<file path="src/rtl/decode_queue_pkg.sv">
// Shared decode definitions: operation codes, register sentinel, opcode
// constants, the packed FIFO record and small RV32I encoding helpers.
package decode_queue_pkg;

  localparam int OPE_WIDTH           = 6;
  localparam int EX_REG_NUMBER_WIDTH = 6;
  localparam logic [EX_REG_NUMBER_WIDTH-1:0] REG_NUMBER = 6'd32;

  typedef enum logic [OPE_WIDTH-1:0] {
    EMPTY_INS,
    OP_LUI, OP_AUIPC, OP_JAL, OP_JALR,
    OP_BEQ, OP_BNE, OP_BLT, OP_BGE, OP_BLTU, OP_BGEU,
    OP_LB, OP_LH, OP_LW, OP_LBU, OP_LHU,
    OP_SB, OP_SH, OP_SW,
    OP_ADDI, OP_SLTI, OP_SLTIU, OP_XORI, OP_ORI, OP_ANDI,
    OP_SLLI, OP_SRLI, OP_SRAI,
    OP_ADD, OP_SUB, OP_SLL, OP_SLT, OP_SLTU, OP_XOR, OP_SRL, OP_SRA,
    OP_OR, OP_AND,
    OP_FENCE, OP_ECALL, OP_EBREAK
  } op_e;

  localparam logic [6:0] OPC_LUI     = 7'h37;
  localparam logic [6:0] OPC_AUIPC   = 7'h17;
  localparam logic [6:0] OPC_JAL     = 7'h6f;
  localparam logic [6:0] OPC_JALR    = 7'h67;
  localparam logic [6:0] OPC_BRANCH  = 7'h63;
  localparam logic [6:0] OPC_LOAD    = 7'h03;
  localparam logic [6:0] OPC_STORE   = 7'h23;
  localparam logic [6:0] OPC_OPIMM   = 7'h13;
  localparam logic [6:0] OPC_OP      = 7'h33;
  localparam logic [6:0] OPC_MISCMEM = 7'h0f;
  localparam logic [6:0] OPC_SYSTEM  = 7'h73;

  typedef struct packed {
    op_e                            op;
    logic [EX_REG_NUMBER_WIDTH-1:0] rd;
    logic [EX_REG_NUMBER_WIDTH-1:0] rs1;
    logic [EX_REG_NUMBER_WIDTH-1:0] rs2;
    logic [31:0]                    imm;
    logic [31:0]                    pc;
    logic                           is_c;
  } decoded_t;

  localparam int DECODED_WIDTH = $bits(decoded_t);

  localparam decoded_t RESET_REC = '{EMPTY_INS, 6'd0, 6'd0, 6'd0, 32'd0, 32'd0, 1'b0};

  function automatic logic [31:0] enc_i(input logic [11:0] imm, input logic [4:0] rs1,
                                        input logic [2:0] f3, input logic [4:0] rd,
                                        input logic [6:0] opc);
    return {imm, rs1, f3, rd, opc};
  endfunction

  function automatic logic [31:0] enc_s(input logic [11:0] imm, input logic [4:0] rs2,
                                        input logic [4:0] rs1, input logic [2:0] f3);
    return {imm[11:5], rs2, rs1, f3, imm[4:0], OPC_STORE};
  endfunction

  function automatic logic [31:0] enc_b(input logic [12:1] imm, input logic [4:0] rs2,
                                        input logic [4:0] rs1, input logic [2:0] f3);
    return {imm[12], imm[10:5], rs2, rs1, f3, imm[4:1], imm[11], OPC_BRANCH};
  endfunction

  function automatic logic [31:0] enc_j(input logic [20:1] imm, input logic [4:0] rd);
    return {imm[20], imm[10:1], imm[11], imm[19:12], rd, OPC_JAL};
  endfunction

  function automatic logic [31:0] enc_r(input logic [6:0] f7, input logic [4:0] rs2,
                                        input logic [4:0] rs1, input logic [2:0] f3,
                                        input logic [4:0] rd);
    return {f7, rs2, rs1, f3, rd, OPC_OP};
  endfunction

endpackage

</file>
<file path="src/rtl/rvc_expand.sv">
// Combinational RV32C to RV32I expander; flags reserved/illegal encodings.
module rvc_expand
  import decode_queue_pkg::*;
(
  input  logic [15:0] c_i,
  output logic [31:0] instr_o,
  output logic        illegal_o
);

  logic [4:0]  rd, rs2, rdp, rs1p;
  logic [11:0] imm6_sx;
  logic [9:0]  spn_imm, a16_imm;
  logic [6:0]  lw_imm;
  logic [7:0]  lwsp_imm, swsp_imm;
  logic [11:1] j_off;
  logic [8:1]  b_off;

  assign rd       = c_i[11:7];
  assign rs2      = c_i[6:2];
  assign rdp      = {2'b01, c_i[4:2]};
  assign rs1p     = {2'b01, c_i[9:7]};
  assign imm6_sx  = {{7{c_i[12]}}, c_i[6:2]};
  assign spn_imm  = {c_i[10:7], c_i[12:11], c_i[5], c_i[6], 2'b00};
  assign lw_imm   = {c_i[5], c_i[12:10], c_i[6], 2'b00};
  assign a16_imm  = {c_i[12], c_i[4:3], c_i[5], c_i[2], c_i[6], 4'b0000};
  assign lwsp_imm = {c_i[3:2], c_i[12], c_i[6:4], 2'b00};
  assign swsp_imm = {c_i[8:7], c_i[12:9], 2'b00};
  assign j_off    = {c_i[12], c_i[8], c_i[10:9], c_i[6], c_i[7], c_i[2], c_i[11], c_i[5:3]};
  assign b_off    = {c_i[12], c_i[6:5], c_i[2], c_i[11:10], c_i[4:3]};

  // Expansion table keyed on funct3 and quadrant.
  always_comb begin
    // NOTE: every output gets a default first so no path leaves it unassigned (no latch).
    instr_o   = '0;
    illegal_o = 1'b0;
    case ({c_i[15:13], c_i[1:0]})
      5'b000_00: begin
        instr_o   = enc_i({2'b00, spn_imm}, 5'd2, 3'b000, rdp, OPC_OPIMM);
        illegal_o = (spn_imm == '0);
      end
      5'b010_00: instr_o = enc_i({5'b0, lw_imm}, rs1p, 3'b010, rdp, OPC_LOAD);
      5'b110_00: instr_o = enc_s({5'b0, lw_imm}, rdp, rs1p, 3'b010);
      5'b000_01: instr_o = enc_i(imm6_sx, rd, 3'b000, rd, OPC_OPIMM);
      5'b001_01: instr_o = enc_j({{9{j_off[11]}}, j_off}, 5'd1);
      5'b010_01: instr_o = enc_i(imm6_sx, 5'd0, 3'b000, rd, OPC_OPIMM);
      5'b011_01: begin
        if (rd == 5'd2) begin
          instr_o   = enc_i({{2{a16_imm[9]}}, a16_imm}, 5'd2, 3'b000, 5'd2, OPC_OPIMM);
          illegal_o = (a16_imm == '0);
        end else begin
          instr_o   = {{14{c_i[12]}}, c_i[12], c_i[6:2], rd, OPC_LUI};
          illegal_o = ({c_i[12], c_i[6:2]} == '0);
        end
      end
      5'b100_01: begin
        case (c_i[11:10])
          2'b00: instr_o = enc_i({7'b0000000, c_i[6:2]}, rs1p, 3'b101, rs1p, OPC_OPIMM);
          2'b01: instr_o = enc_i({7'b0100000, c_i[6:2]}, rs1p, 3'b101, rs1p, OPC_OPIMM);
          2'b10: instr_o = enc_i(imm6_sx, rs1p, 3'b111, rs1p, OPC_OPIMM);
          default: begin
            case (c_i[6:5])
              2'b00:   instr_o = enc_r(7'b0100000, rdp, rs1p, 3'b000, rs1p);
              2'b01:   instr_o = enc_r(7'b0000000, rdp, rs1p, 3'b100, rs1p);
              2'b10:   instr_o = enc_r(7'b0000000, rdp, rs1p, 3'b110, rs1p);
              default: instr_o = enc_r(7'b0000000, rdp, rs1p, 3'b111, rs1p);
            endcase
          end
        endcase
        // RV64-only shift amounts and register forms share these encodings.
        illegal_o = c_i[12] && (c_i[11:10] != 2'b10);
      end
      5'b101_01: instr_o = enc_j({{9{j_off[11]}}, j_off}, 5'd0);
      5'b110_01: instr_o = enc_b({{4{b_off[8]}}, b_off}, 5'd0, rs1p, 3'b000);
      5'b111_01: instr_o = enc_b({{4{b_off[8]}}, b_off}, 5'd0, rs1p, 3'b001);
      5'b000_10: begin
        instr_o   = enc_i({7'b0000000, c_i[6:2]}, rd, 3'b001, rd, OPC_OPIMM);
        illegal_o = c_i[12];
      end
      5'b010_10: begin
        instr_o   = enc_i({4'b0, lwsp_imm}, 5'd2, 3'b010, rd, OPC_LOAD);
        illegal_o = (rd == 5'd0);
      end
      5'b100_10: begin
        if (!c_i[12]) begin
          if (rs2 == 5'd0) begin
            instr_o   = enc_i(12'd0, rd, 3'b000, 5'd0, OPC_JALR);
            illegal_o = (rd == 5'd0);
          end else begin
            instr_o = enc_r(7'b0000000, rs2, 5'd0, 3'b000, rd);
          end
        end else if (rs2 == 5'd0) begin
          instr_o = (rd == 5'd0) ? 32'h0010_0073 : enc_i(12'd0, rd, 3'b000, 5'd1, OPC_JALR);
        end else begin
          instr_o = enc_r(7'b0000000, rs2, rd, 3'b000, rd);
        end
      end
      5'b110_10: instr_o = enc_s({4'b0, swsp_imm}, rs2, 5'd2, 3'b010);
      default:   illegal_o = 1'b1;
    endcase
  end

endmodule

</file>
<file path="src/rtl/decode_queue.sv">
// Decode stage: decodes fetched RV32I/RV32C words and buffers the records in a FIFO.
module decode_queue
  import decode_queue_pkg::*;
#(
  parameter int DEPTH = 4,
  parameter bit C_EXT = 1'b1
) (
  input  logic                           clk_in,
  input  logic                           rst_n_in,
  input  logic                           rdy_in,
  input  logic                           flush_in,
  input  logic                           in_valid,
  output logic                           in_ready,
  input  logic [31:0]                    in_code,
  input  logic [31:0]                    in_pc,
  output logic                           out_valid,
  input  logic                           out_ready,
  output logic [OPE_WIDTH-1:0]           out_type,
  output logic [EX_REG_NUMBER_WIDTH-1:0] out_rd,
  output logic [EX_REG_NUMBER_WIDTH-1:0] out_rs1,
  output logic [EX_REG_NUMBER_WIDTH-1:0] out_rs2,
  output logic [31:0]                    out_imm,
  output logic [31:0]                    out_pc,
  output logic                           out_is_c,
  output logic [$clog2(DEPTH):0]         count
);

  localparam int PW = $clog2(DEPTH);
  localparam int CW = PW + 1;

  logic [31:0] exp_word, word;
  logic        exp_illegal, is_c, illegal;
  decoded_t    dec, head;

  assign is_c = (in_code[1:0] != 2'b11);

  if (C_EXT) begin : g_rvc
    rvc_expand u_rvc (.c_i(in_code[15:0]), .instr_o(exp_word), .illegal_o(exp_illegal));
  end else begin : g_no_rvc
    assign exp_word    = '0;
    assign exp_illegal = 1'b1;
  end

  assign word    = is_c ? exp_word : in_code;
  assign illegal = is_c && exp_illegal;

  logic [2:0] f3;
  logic [6:0] f7;
  assign f3 = word[14:12];
  assign f7 = word[31:25];

  // RV32I decode: pick the operation, then fill fields by format.
  always_comb begin
    dec.op   = EMPTY_INS;
    dec.rd   = REG_NUMBER;
    dec.rs1  = REG_NUMBER;
    dec.rs2  = REG_NUMBER;
    dec.imm  = '0;
    dec.pc   = in_pc;
    dec.is_c = is_c;
    if (!illegal) begin
      case (word[6:0])
        OPC_LUI:   dec.op = OP_LUI;
        OPC_AUIPC: dec.op = OP_AUIPC;
        OPC_JAL:   dec.op = OP_JAL;
        OPC_JALR:  if (f3 == 3'b000) dec.op = OP_JALR;
        OPC_BRANCH: begin
          case (f3)
            3'b000: dec.op = OP_BEQ;  3'b001: dec.op = OP_BNE;
            3'b100: dec.op = OP_BLT;  3'b101: dec.op = OP_BGE;
            3'b110: dec.op = OP_BLTU; 3'b111: dec.op = OP_BGEU;
            default: dec.op = EMPTY_INS;
          endcase
        end
        OPC_LOAD: begin
          case (f3)
            3'b000: dec.op = OP_LB;  3'b001: dec.op = OP_LH; 3'b010: dec.op = OP_LW;
            3'b100: dec.op = OP_LBU; 3'b101: dec.op = OP_LHU;
            default: dec.op = EMPTY_INS;
          endcase
        end
        OPC_STORE: begin
          case (f3)
            3'b000: dec.op = OP_SB; 3'b001: dec.op = OP_SH; 3'b010: dec.op = OP_SW;
            default: dec.op = EMPTY_INS;
          endcase
        end
        OPC_OPIMM: begin
          case (f3)
            3'b000: dec.op = OP_ADDI;  3'b010: dec.op = OP_SLTI;
            3'b011: dec.op = OP_SLTIU; 3'b100: dec.op = OP_XORI;
            3'b110: dec.op = OP_ORI;   3'b111: dec.op = OP_ANDI;
            3'b001: if (f7 == 7'b0) dec.op = OP_SLLI;
            default: if ({f7[6], f7[4:0]} == 6'b0) dec.op = word[30] ? OP_SRAI : OP_SRLI;
          endcase
        end
        OPC_OP: begin
          if (f7 == 7'b0000000) begin
            case (f3)
              3'b000: dec.op = OP_ADD;  3'b001: dec.op = OP_SLL;
              3'b010: dec.op = OP_SLT;  3'b011: dec.op = OP_SLTU;
              3'b100: dec.op = OP_XOR;  3'b101: dec.op = OP_SRL;
              3'b110: dec.op = OP_OR;   default: dec.op = OP_AND;
            endcase
          end else if (f7 == 7'b0100000 && f3 == 3'b000) begin
            dec.op = OP_SUB;
          end else if (f7 == 7'b0100000 && f3 == 3'b101) begin
            dec.op = OP_SRA;
          end
        end
        OPC_MISCMEM: if (f3 == 3'b000) dec.op = OP_FENCE;
        OPC_SYSTEM: begin
          if (word == 32'h0000_0073) dec.op = OP_ECALL;
          else if (word == 32'h0010_0073) dec.op = OP_EBREAK;
        end
        default: dec.op = EMPTY_INS;
      endcase
    end
    if (dec.op != EMPTY_INS) begin
      case (word[6:0])
        OPC_LUI, OPC_AUIPC: begin
          dec.rd  = {1'b0, word[11:7]};
          dec.imm = {word[31:12], 12'b0};
        end
        OPC_JAL: begin
          dec.rd  = {1'b0, word[11:7]};
          dec.imm = {{12{word[31]}}, word[19:12], word[20], word[30:21], 1'b0};
        end
        OPC_JALR, OPC_LOAD, OPC_OPIMM: begin
          dec.rd  = {1'b0, word[11:7]};
          dec.rs1 = {1'b0, word[19:15]};
          dec.imm = (f3 == 3'b001 || f3 == 3'b101) && (word[6:0] == OPC_OPIMM)
                    ? {27'b0, word[24:20]} : {{20{word[31]}}, word[31:20]};
        end
        OPC_BRANCH: begin
          dec.rs1 = {1'b0, word[19:15]};
          dec.rs2 = {1'b0, word[24:20]};
          dec.imm = {{20{word[31]}}, word[7], word[30:25], word[11:8], 1'b0};
        end
        OPC_STORE: begin
          dec.rs1 = {1'b0, word[19:15]};
          dec.rs2 = {1'b0, word[24:20]};
          dec.imm = {{20{word[31]}}, word[31:25], word[11:7]};
        end
        OPC_OP: begin
          dec.rd  = {1'b0, word[11:7]};
          dec.rs1 = {1'b0, word[19:15]};
          dec.rs2 = {1'b0, word[24:20]};
        end
        default: ;
      endcase
    end
  end

  // FIFO storage and pointers.
  logic [DECODED_WIDTH-1:0] mem_q [DEPTH];
  logic [PW-1:0]            wr_ptr_q, wr_ptr_d, rd_ptr_q, rd_ptr_d;
  logic [CW-1:0]            count_q, count_d;
  logic                     full, empty, push, pop;

  assign full      = (count_q == CW'(DEPTH));
  assign empty     = (count_q == '0);
  assign in_ready  = rst_n_in && rdy_in && !full;
  assign out_valid = rdy_in && !empty;
  assign push      = in_valid && in_ready && !flush_in;
  assign pop       = out_valid && out_ready && !flush_in;

  // Next-state pointers and occupancy; flush empties regardless of handshakes.
  always_comb begin
    wr_ptr_d = wr_ptr_q;
    rd_ptr_d = rd_ptr_q;
    count_d  = count_q;
    if (flush_in) begin
      wr_ptr_d = '0;
      rd_ptr_d = '0;
      count_d  = '0;
    end else begin
      if (push) wr_ptr_d = wr_ptr_q + 1'b1;
      if (pop)  rd_ptr_d = rd_ptr_q + 1'b1;
      if (push && !pop)      count_d = count_q + 1'b1;
      else if (pop && !push) count_d = count_q - 1'b1;
    end
  end

  // Pointer/count registers; holding while rdy_in is low falls out of push/pop gating.
  always_ff @(posedge clk_in or negedge rst_n_in) begin
    // NOTE: sequential state uses non-blocking assignments so all registers update together.
    if (!rst_n_in) begin
      wr_ptr_q <= '0;
      rd_ptr_q <= '0;
      count_q  <= '0;
    end else begin
      wr_ptr_q <= wr_ptr_d;
      rd_ptr_q <= rd_ptr_d;
      count_q  <= count_d;
    end
  end

  // Entry storage written at the tail on push.
  always_ff @(posedge clk_in or negedge rst_n_in) begin
    // NOTE: entries are reset because the head drives out_* directly and must read EMPTY_INS/0 in reset.
    if (!rst_n_in) begin
      for (int i = 0; i < DEPTH; i++) mem_q[i] <= RESET_REC;
    end else if (push) begin
      mem_q[wr_ptr_q] <= dec;
    end
  end

  assign head     = decoded_t'(mem_q[rd_ptr_q]);
  assign out_type = head.op;
  assign out_rd   = head.rd;
  assign out_rs1  = head.rs1;
  assign out_rs2  = head.rs2;
  assign out_imm  = head.imm;
  assign out_pc   = head.pc;
  assign out_is_c = head.is_c;
  assign count    = count_q;

endmodule

</file>
<file path="config.mk">
export PLATFORM = asap7
export DESIGN_NAME = decode_queue
export DESIGN_NICKNAME = d
export VERILOG_FILES = /design/src/rtl/decode_queue_pkg.sv /design/src/rtl/rvc_expand.sv /design/src/rtl/decode_queue.sv
export SDC_FILE = /design/constraint.sdc
export NUM_CORES = 1
export LEC_CHECK = 0
export ABC_AREA = 1
export BUFFER_PORTS_ARGS = -buffer_cell BUFx2_ASAP7_75t_R
export CAP_MARGIN = 20
export CORE_ASPECT_RATIO = 0.75
export CORE_MARGIN = 2.5
export CORE_UTILIZATION = 50
export CORNER = BC
export DETAILED_ROUTE_END_ITERATION = 10
export PLACE_DENSITY = 0.7
export SLEW_MARGIN = 30
export SYNTH_ARGS = -nofsm -noshare
export SYNTH_HDL_FRONTEND = slang
export SYNTH_SLANG_ARGS = --single-unit
</file>
<file path="constraint.sdc">
# times in ps, capacitances in fF
create_clock -name clk_in -period 625 [get_ports clk_in]
set_input_delay 62.5 -clock clk_in [delete_from_list [all_inputs] [get_ports clk_in]]
set_output_delay 62.5 -clock clk_in [all_outputs]
set_load 0.5 [all_outputs]
</file>
# Yosys cells after proc, flatten, opt, wreduce, memory -nomap -nowiden
# Index checks and enable logic that the tools add are counted.
# word_totals
regBits,363
in_bits,70
elab_cells,151
# op_classes
n_addsub,4
order_cmp,3
n_eq_ne,43
muxes,49
bitwise_logic,2
reduce_logical,43
# op_table
cell,count
$pmux W32 S15,1
$bwmux W356,1
$mux W89,3
$bmux W89 S2,1
$demux W89 S2,1
$pmux W32 S5,1
$mux W32,4
$pmux W32 S3,1
$pmux W31 S3,1
$pmux W6 S11,1
$mux W6,10
$mux W50,1
$pmux W6 S7,1
$eq A5 B5 Y1 const B,7
$pmux W5 S7,1
$eq A32 B21 Y1 const B,1
$eq A32 B7 Y1 const B,1
$mux W29,1
$eq A7 B6 Y1 const B,4
$eq A7 B7 Y1 const B,4
$mux W25,1
$pmux W4 S6,1
$mux W21,1
$eq A5 B4 Y1 const B,4
other kinds (42),91

# Longest topological paths before layout
# logic_depth
ltp_word,16
mapped_depth,24

# Hierarchy
# From an unflattened synthesis, not the netlist that was laid out.
# unflattened
cells_unflattened,2415
hier_area_um2,328.983
# by_module_without_submodules
mod,n_inst,cells_each,area_each_um2
decode_queue,1,2151,302.287
rvc_expand,1,264,26.696

# Least setup slack after synthesis
# OpenSTA, ideal clock, no wires.
# synth_path
kind,input port to flip-flop
start,in in_code[15]
end,reg mem_q[255] in the netlist's numbering
arrival_time_ps,396.3
path_slack_ps,213.6
path_stages,21
path_cell_list,BUFx3 -> BUFx3 -> NAND3x1 -> NOR2x1 -> INVx1 -> NAND2x1 -> INVx2 -> NAND2x1 -> NOR2x1 -> NAND2x1 -> NOR2x1 -> OAI21x1 -> NAND2x1 -> NOR2x1 -> NAND2x1 -> OAI21x1 -> NAND3x2 -> BUFx12f -> BUFx12f -> OAI21x1 -> AOI21x1
# synth_between
elab_chain_cells,13
elab_cells_between_ends,68
cone_classes,eq/ne: 35; mux: 23; reduce/logical: 10
# synth_lines
item,line_no,rtl
start: declaration,decode_queue.sv:14,"input logic [31:0] in_code,"
$eq A5 B5 Y1 (tied with other cells),rvc_expand.sv:36,"case ({c_i[15:13], c_i[1:0]})"
$pmux W32 S15,rvc_expand.sv:36,
$mux W32,decode_queue.sv:44,assign word = is_c ? exp_word : in_code;
$eq A7 B6 Y1 or $eq A3 B3 Y1 (tied branches),-,
$logic_and A1 B1 Y1,decode_queue.sv:107,end else if (f7 == 7'b0100000 && f3 == 3'b101) begin
$mux W6,decode_queue.sv:107,
$mux W6,decode_queue.sv:105,end else if (f7 == 7'b0100000 && f3 == 3'b000) begin
$mux W6,decode_queue.sv:98,if (f7 == 7'b0000000) begin
$pmux W6 S11,decode_queue.sv:62,case (word[6:0])
$mux W6,decode_queue.sv:61,if (!illegal) begin
$reduce_bool A6 Y1,decode_queue.sv:119,if (dec.op != EMPTY_INS) begin
$mux W50 *,decode_queue.sv:119,
$bwmux W356 *,decode_queue.sv:205,mem_q[wr_ptr_q] <= dec;
end signal: indexed assignment,decode_queue.sv:205,
end: declaration,decode_queue.sv:156,logic [DECODED_WIDTH-1:0] mem_q [DEPTH];
# Mark *: on every way between the ends. The rest lies on a longest branch, timed or not.
# A chain may end at the register's enable or synchronous reset.

# Worst setup path after layout
# layout_path
start,in in_code[15]
end,reg mem_q[305] in the netlist's numbering
# The elaborated chain is that of the path after synthesis.

==> summary.txt <==
Outcome
  • Outcome: completed

STA
  • RSZ-0062 raised after global routing: no
  • Fmax: 2097 MHz
  • Final Hold Fails: 0
  • Period utilization: between 70% and 80%
  • Post-route setup TNS: 0 ps
  • Max Slew Vio Count: 0
  • Slew @ Worst Pin: 264.3 ps
  • Min Tclk post-route: 476.9 ps
  • Slew headroom: 17.41%
  • Hold_ws: 2.257 ps
  • Final setup fails: 0
  • Clk_skew: 6.546 ps

Setup path
  • Crit path launch: in_code[15]
  • Worst-path fanout max: 18
  • Worst path required time: roughly 680 ps
  • Critical Path AT: 528 ps
  • Setup CP Type: input port to flip-flop
  • Crit path capture type: flip-flop
  • CP Launch Type: input port
  • R2R Path Start: count[0]$_DFFE_PN0P_

GRT
  • Gr busiest metal: M2
  • GRT M4 Usage: 3.560%
  • Gr usage total: approximately a tenth
  • Pin count of the biggest net entering global routing: 143
  • Vias in the first global route: 21,460
  • Total grt overflow: 0
  • Global-route wire length before repair: 12.33 mm
  • GR Util M2: 24.65%
  • GR Util M3: around a fifth

Floorplanning
  • IO Count: 164
  • Die Height: between 20 and 30 µm
  • Core Region: 646.0 µm²
  • Die ar.: 942.0 µm²
  • Starting Density: 50.92%
  • Rows: 81
  • Die Width: 34.62 µm

Routing
  • 1st-iter DRT viols: 589
  • DRC violations left: 0
  • Via count: 23,770
  • Routed Antenna Nets: 0
  • Routed wire length: 8.143 mm
  • Via-to-Cell Ratio: 7.737
  • Initial DRT Pass Iterations: 4
  • Avg WL per Cell: 2.651 µm

Placement
  • Dpl hpwl: 5.498 mm
  • Port Buffers: 163
  • Gpl congestion: 0.6203

Synth
  • Syn. warnings: 1
  • Yosys top cell area share: 41.84%
  • Largest area contributor in the netlist: DFFASRHQNx1
  • Synthesized area: 328.9 µm²
  • Ys flop type: DFFASRHQNx1
  • Synth unique cells: 37
  • Top post-synthesis cells by area: DFFASRHQNx1 (42%), AO21x1 (14%), AOI21x1 (9.2%)
  • Synth Instances: 2,445
  • Asr flop ratio synth: 100.0%
  • Mean cell area of the mapped netlist: 0.1345 µm²
  • Synth Register Bits: 363
  • Most frequent cells after synthesis: AO21x1 (532), DFFASRHQNx1 (363), NOR2x1 (337)
  • Register area share after synthesis: 41.84%
  • Most numerous cell in the Yosys netlist: AO21x1

Final layout
  • Share of cells above drive strength 1: roughly 16%
  • Diodes inserted: 0
  • Nets: about 3,000
  • Area Overhead vs Synth: 10.33%

CTS
  • CTS tree: done
  • Clock tree sinks: 363
  • Root buffer cell: BUFx8
  • Clock Latency Late Sink: between 70 and 80 ps
  • Clock buffer depth: 3
  • CTS H-Tree Depth: 1
  • Clock transition at path regs: 14 ps
  • Inserted Clock Buffers: 20
  • Post-cts resize count: 0

Pwr
  • Leak pwr: 197.8 nW
  • Pwr Total: 0.003017 W
  • Worst vdd ir: roughly 3300 µV
  • Total power per unit cell area: 8314 mW/mm²

Job
  • Max Cap Viol: 0

Hold path
  • Type of the most critical hold path: input port to asynchronous set/reset pin
-- flip-flops by register name, summed over array words and instances (netlist names) --
name      count
count         3
mem_q       356
rd_ptr_q      2
wr_ptr_q      2
-- area by class of cell --
class                           count  area [µm²]
Clock inverter                      6       1.327
Tap cell                          203       5.919
Clock buffer                       30       7.698
Multi-Input combinational cell   1752       170.9
Inverter                          160       7.203
Fill cell                        3424       283.1
Tie cell                          363       15.88
Timing Repair Buffer              195       16.40
Sequential cell                   363       137.6
-- routing by layer --
metal  vias to the layer above  wire (µm)
M7                           -          0
M6                           0          1
M5                           2        257
M4                         197       1136
M3                        1827       3796
M2                       13240       2950
M1                        8500          -
-- cells in the final DEF, fill, tap and decap left out, types with 94 or more instances in the layout --
cell / n
INVx1: 151
TIEHIx1: 363
OAI21x1: 94
NOR2x1: 337
AO21x1: 532
DFFASRHQNx1: 363
AOI21x1: 260
NAND2x1: 210
BUFx2: 165
AND2x2: 179
-- critical path: stages --
cell and delay (ps):
BUFx2 33, NAND3x1 46, NOR2x1 50, AO22x1 39
INVx1 8, AND2x2 21, INVx1 11, NOR2x1 23
NAND3x1 15, NOR2x1 17, INVx1 14, OAI21x1 13
OAI21x1 24, NAND3x2 57, BUFx6f 33, OAI21x1 21
AOI21x1 12
-- power breakdown --
part | total [W] | switching (W) | internal, W
Sequential | 0.00116 | 0.000114 | 0.00105
Combinational | 0.00118 | 0.000601 | 0.000579
Clock | 0.000673 | 0.000320 | 0.000353
-- path summary, 6_finish.rpt --
path | endpoint | cells after the start | slack (ps)
setup / recovery | mem_q[305]$_DFFE_PN0P_ | 17 | 148
hold / removal | mem_q[9]$_DFFE_PN0P_ | 2 | 2
setup reg to reg | mem_q[1]$_DFFE_PN0P_ | 7 | 272
hold reg to reg | mem_q[132]$_DFFE_PN0P_ | 2 | 48
max in group asynchronous | mem_q[49]$_DFFE_PN0P_ | 4 | 462
min in group clk_in | mem_q[289]$_DFFE_PN0P_ | 2 | 4
-- logic make-up after synthesis --
kind of cell,Yosys count,synth area share (%)
adder cells (fa/ha/maj),1,0.06206
XOR/XNOR,2,0.09752
AO/OA/AOI/OAI,927,28.25
flip-flops,363,41.84
other,1,0.01330
AND/OR/NAND/NOR,822,23.38
buffers and inverters,329,6.365
-- metrics by stage --
stage                     instances  setup WS [ps]  instance area [µm²]  util (%)
after CTS                      3070          165.5                362.3     56.08
after floorplan                2807          213.6                344.8         -
after global placement         3033          101.5                353.2     54.67
after detailed placement       3033          93.84                353.2     54.67
final                          3072          148.2                362.9     56.18
after global routing           3072          138.1                362.9     56.18
-- what timing repair did --
action / 4_1_cts / 5_1_grt
setup buffers: 0 / 0
hold buffers: 1 / 0
endpoints found under the hold margin: 19 / 0
Power figures use the tool's default switching activity.
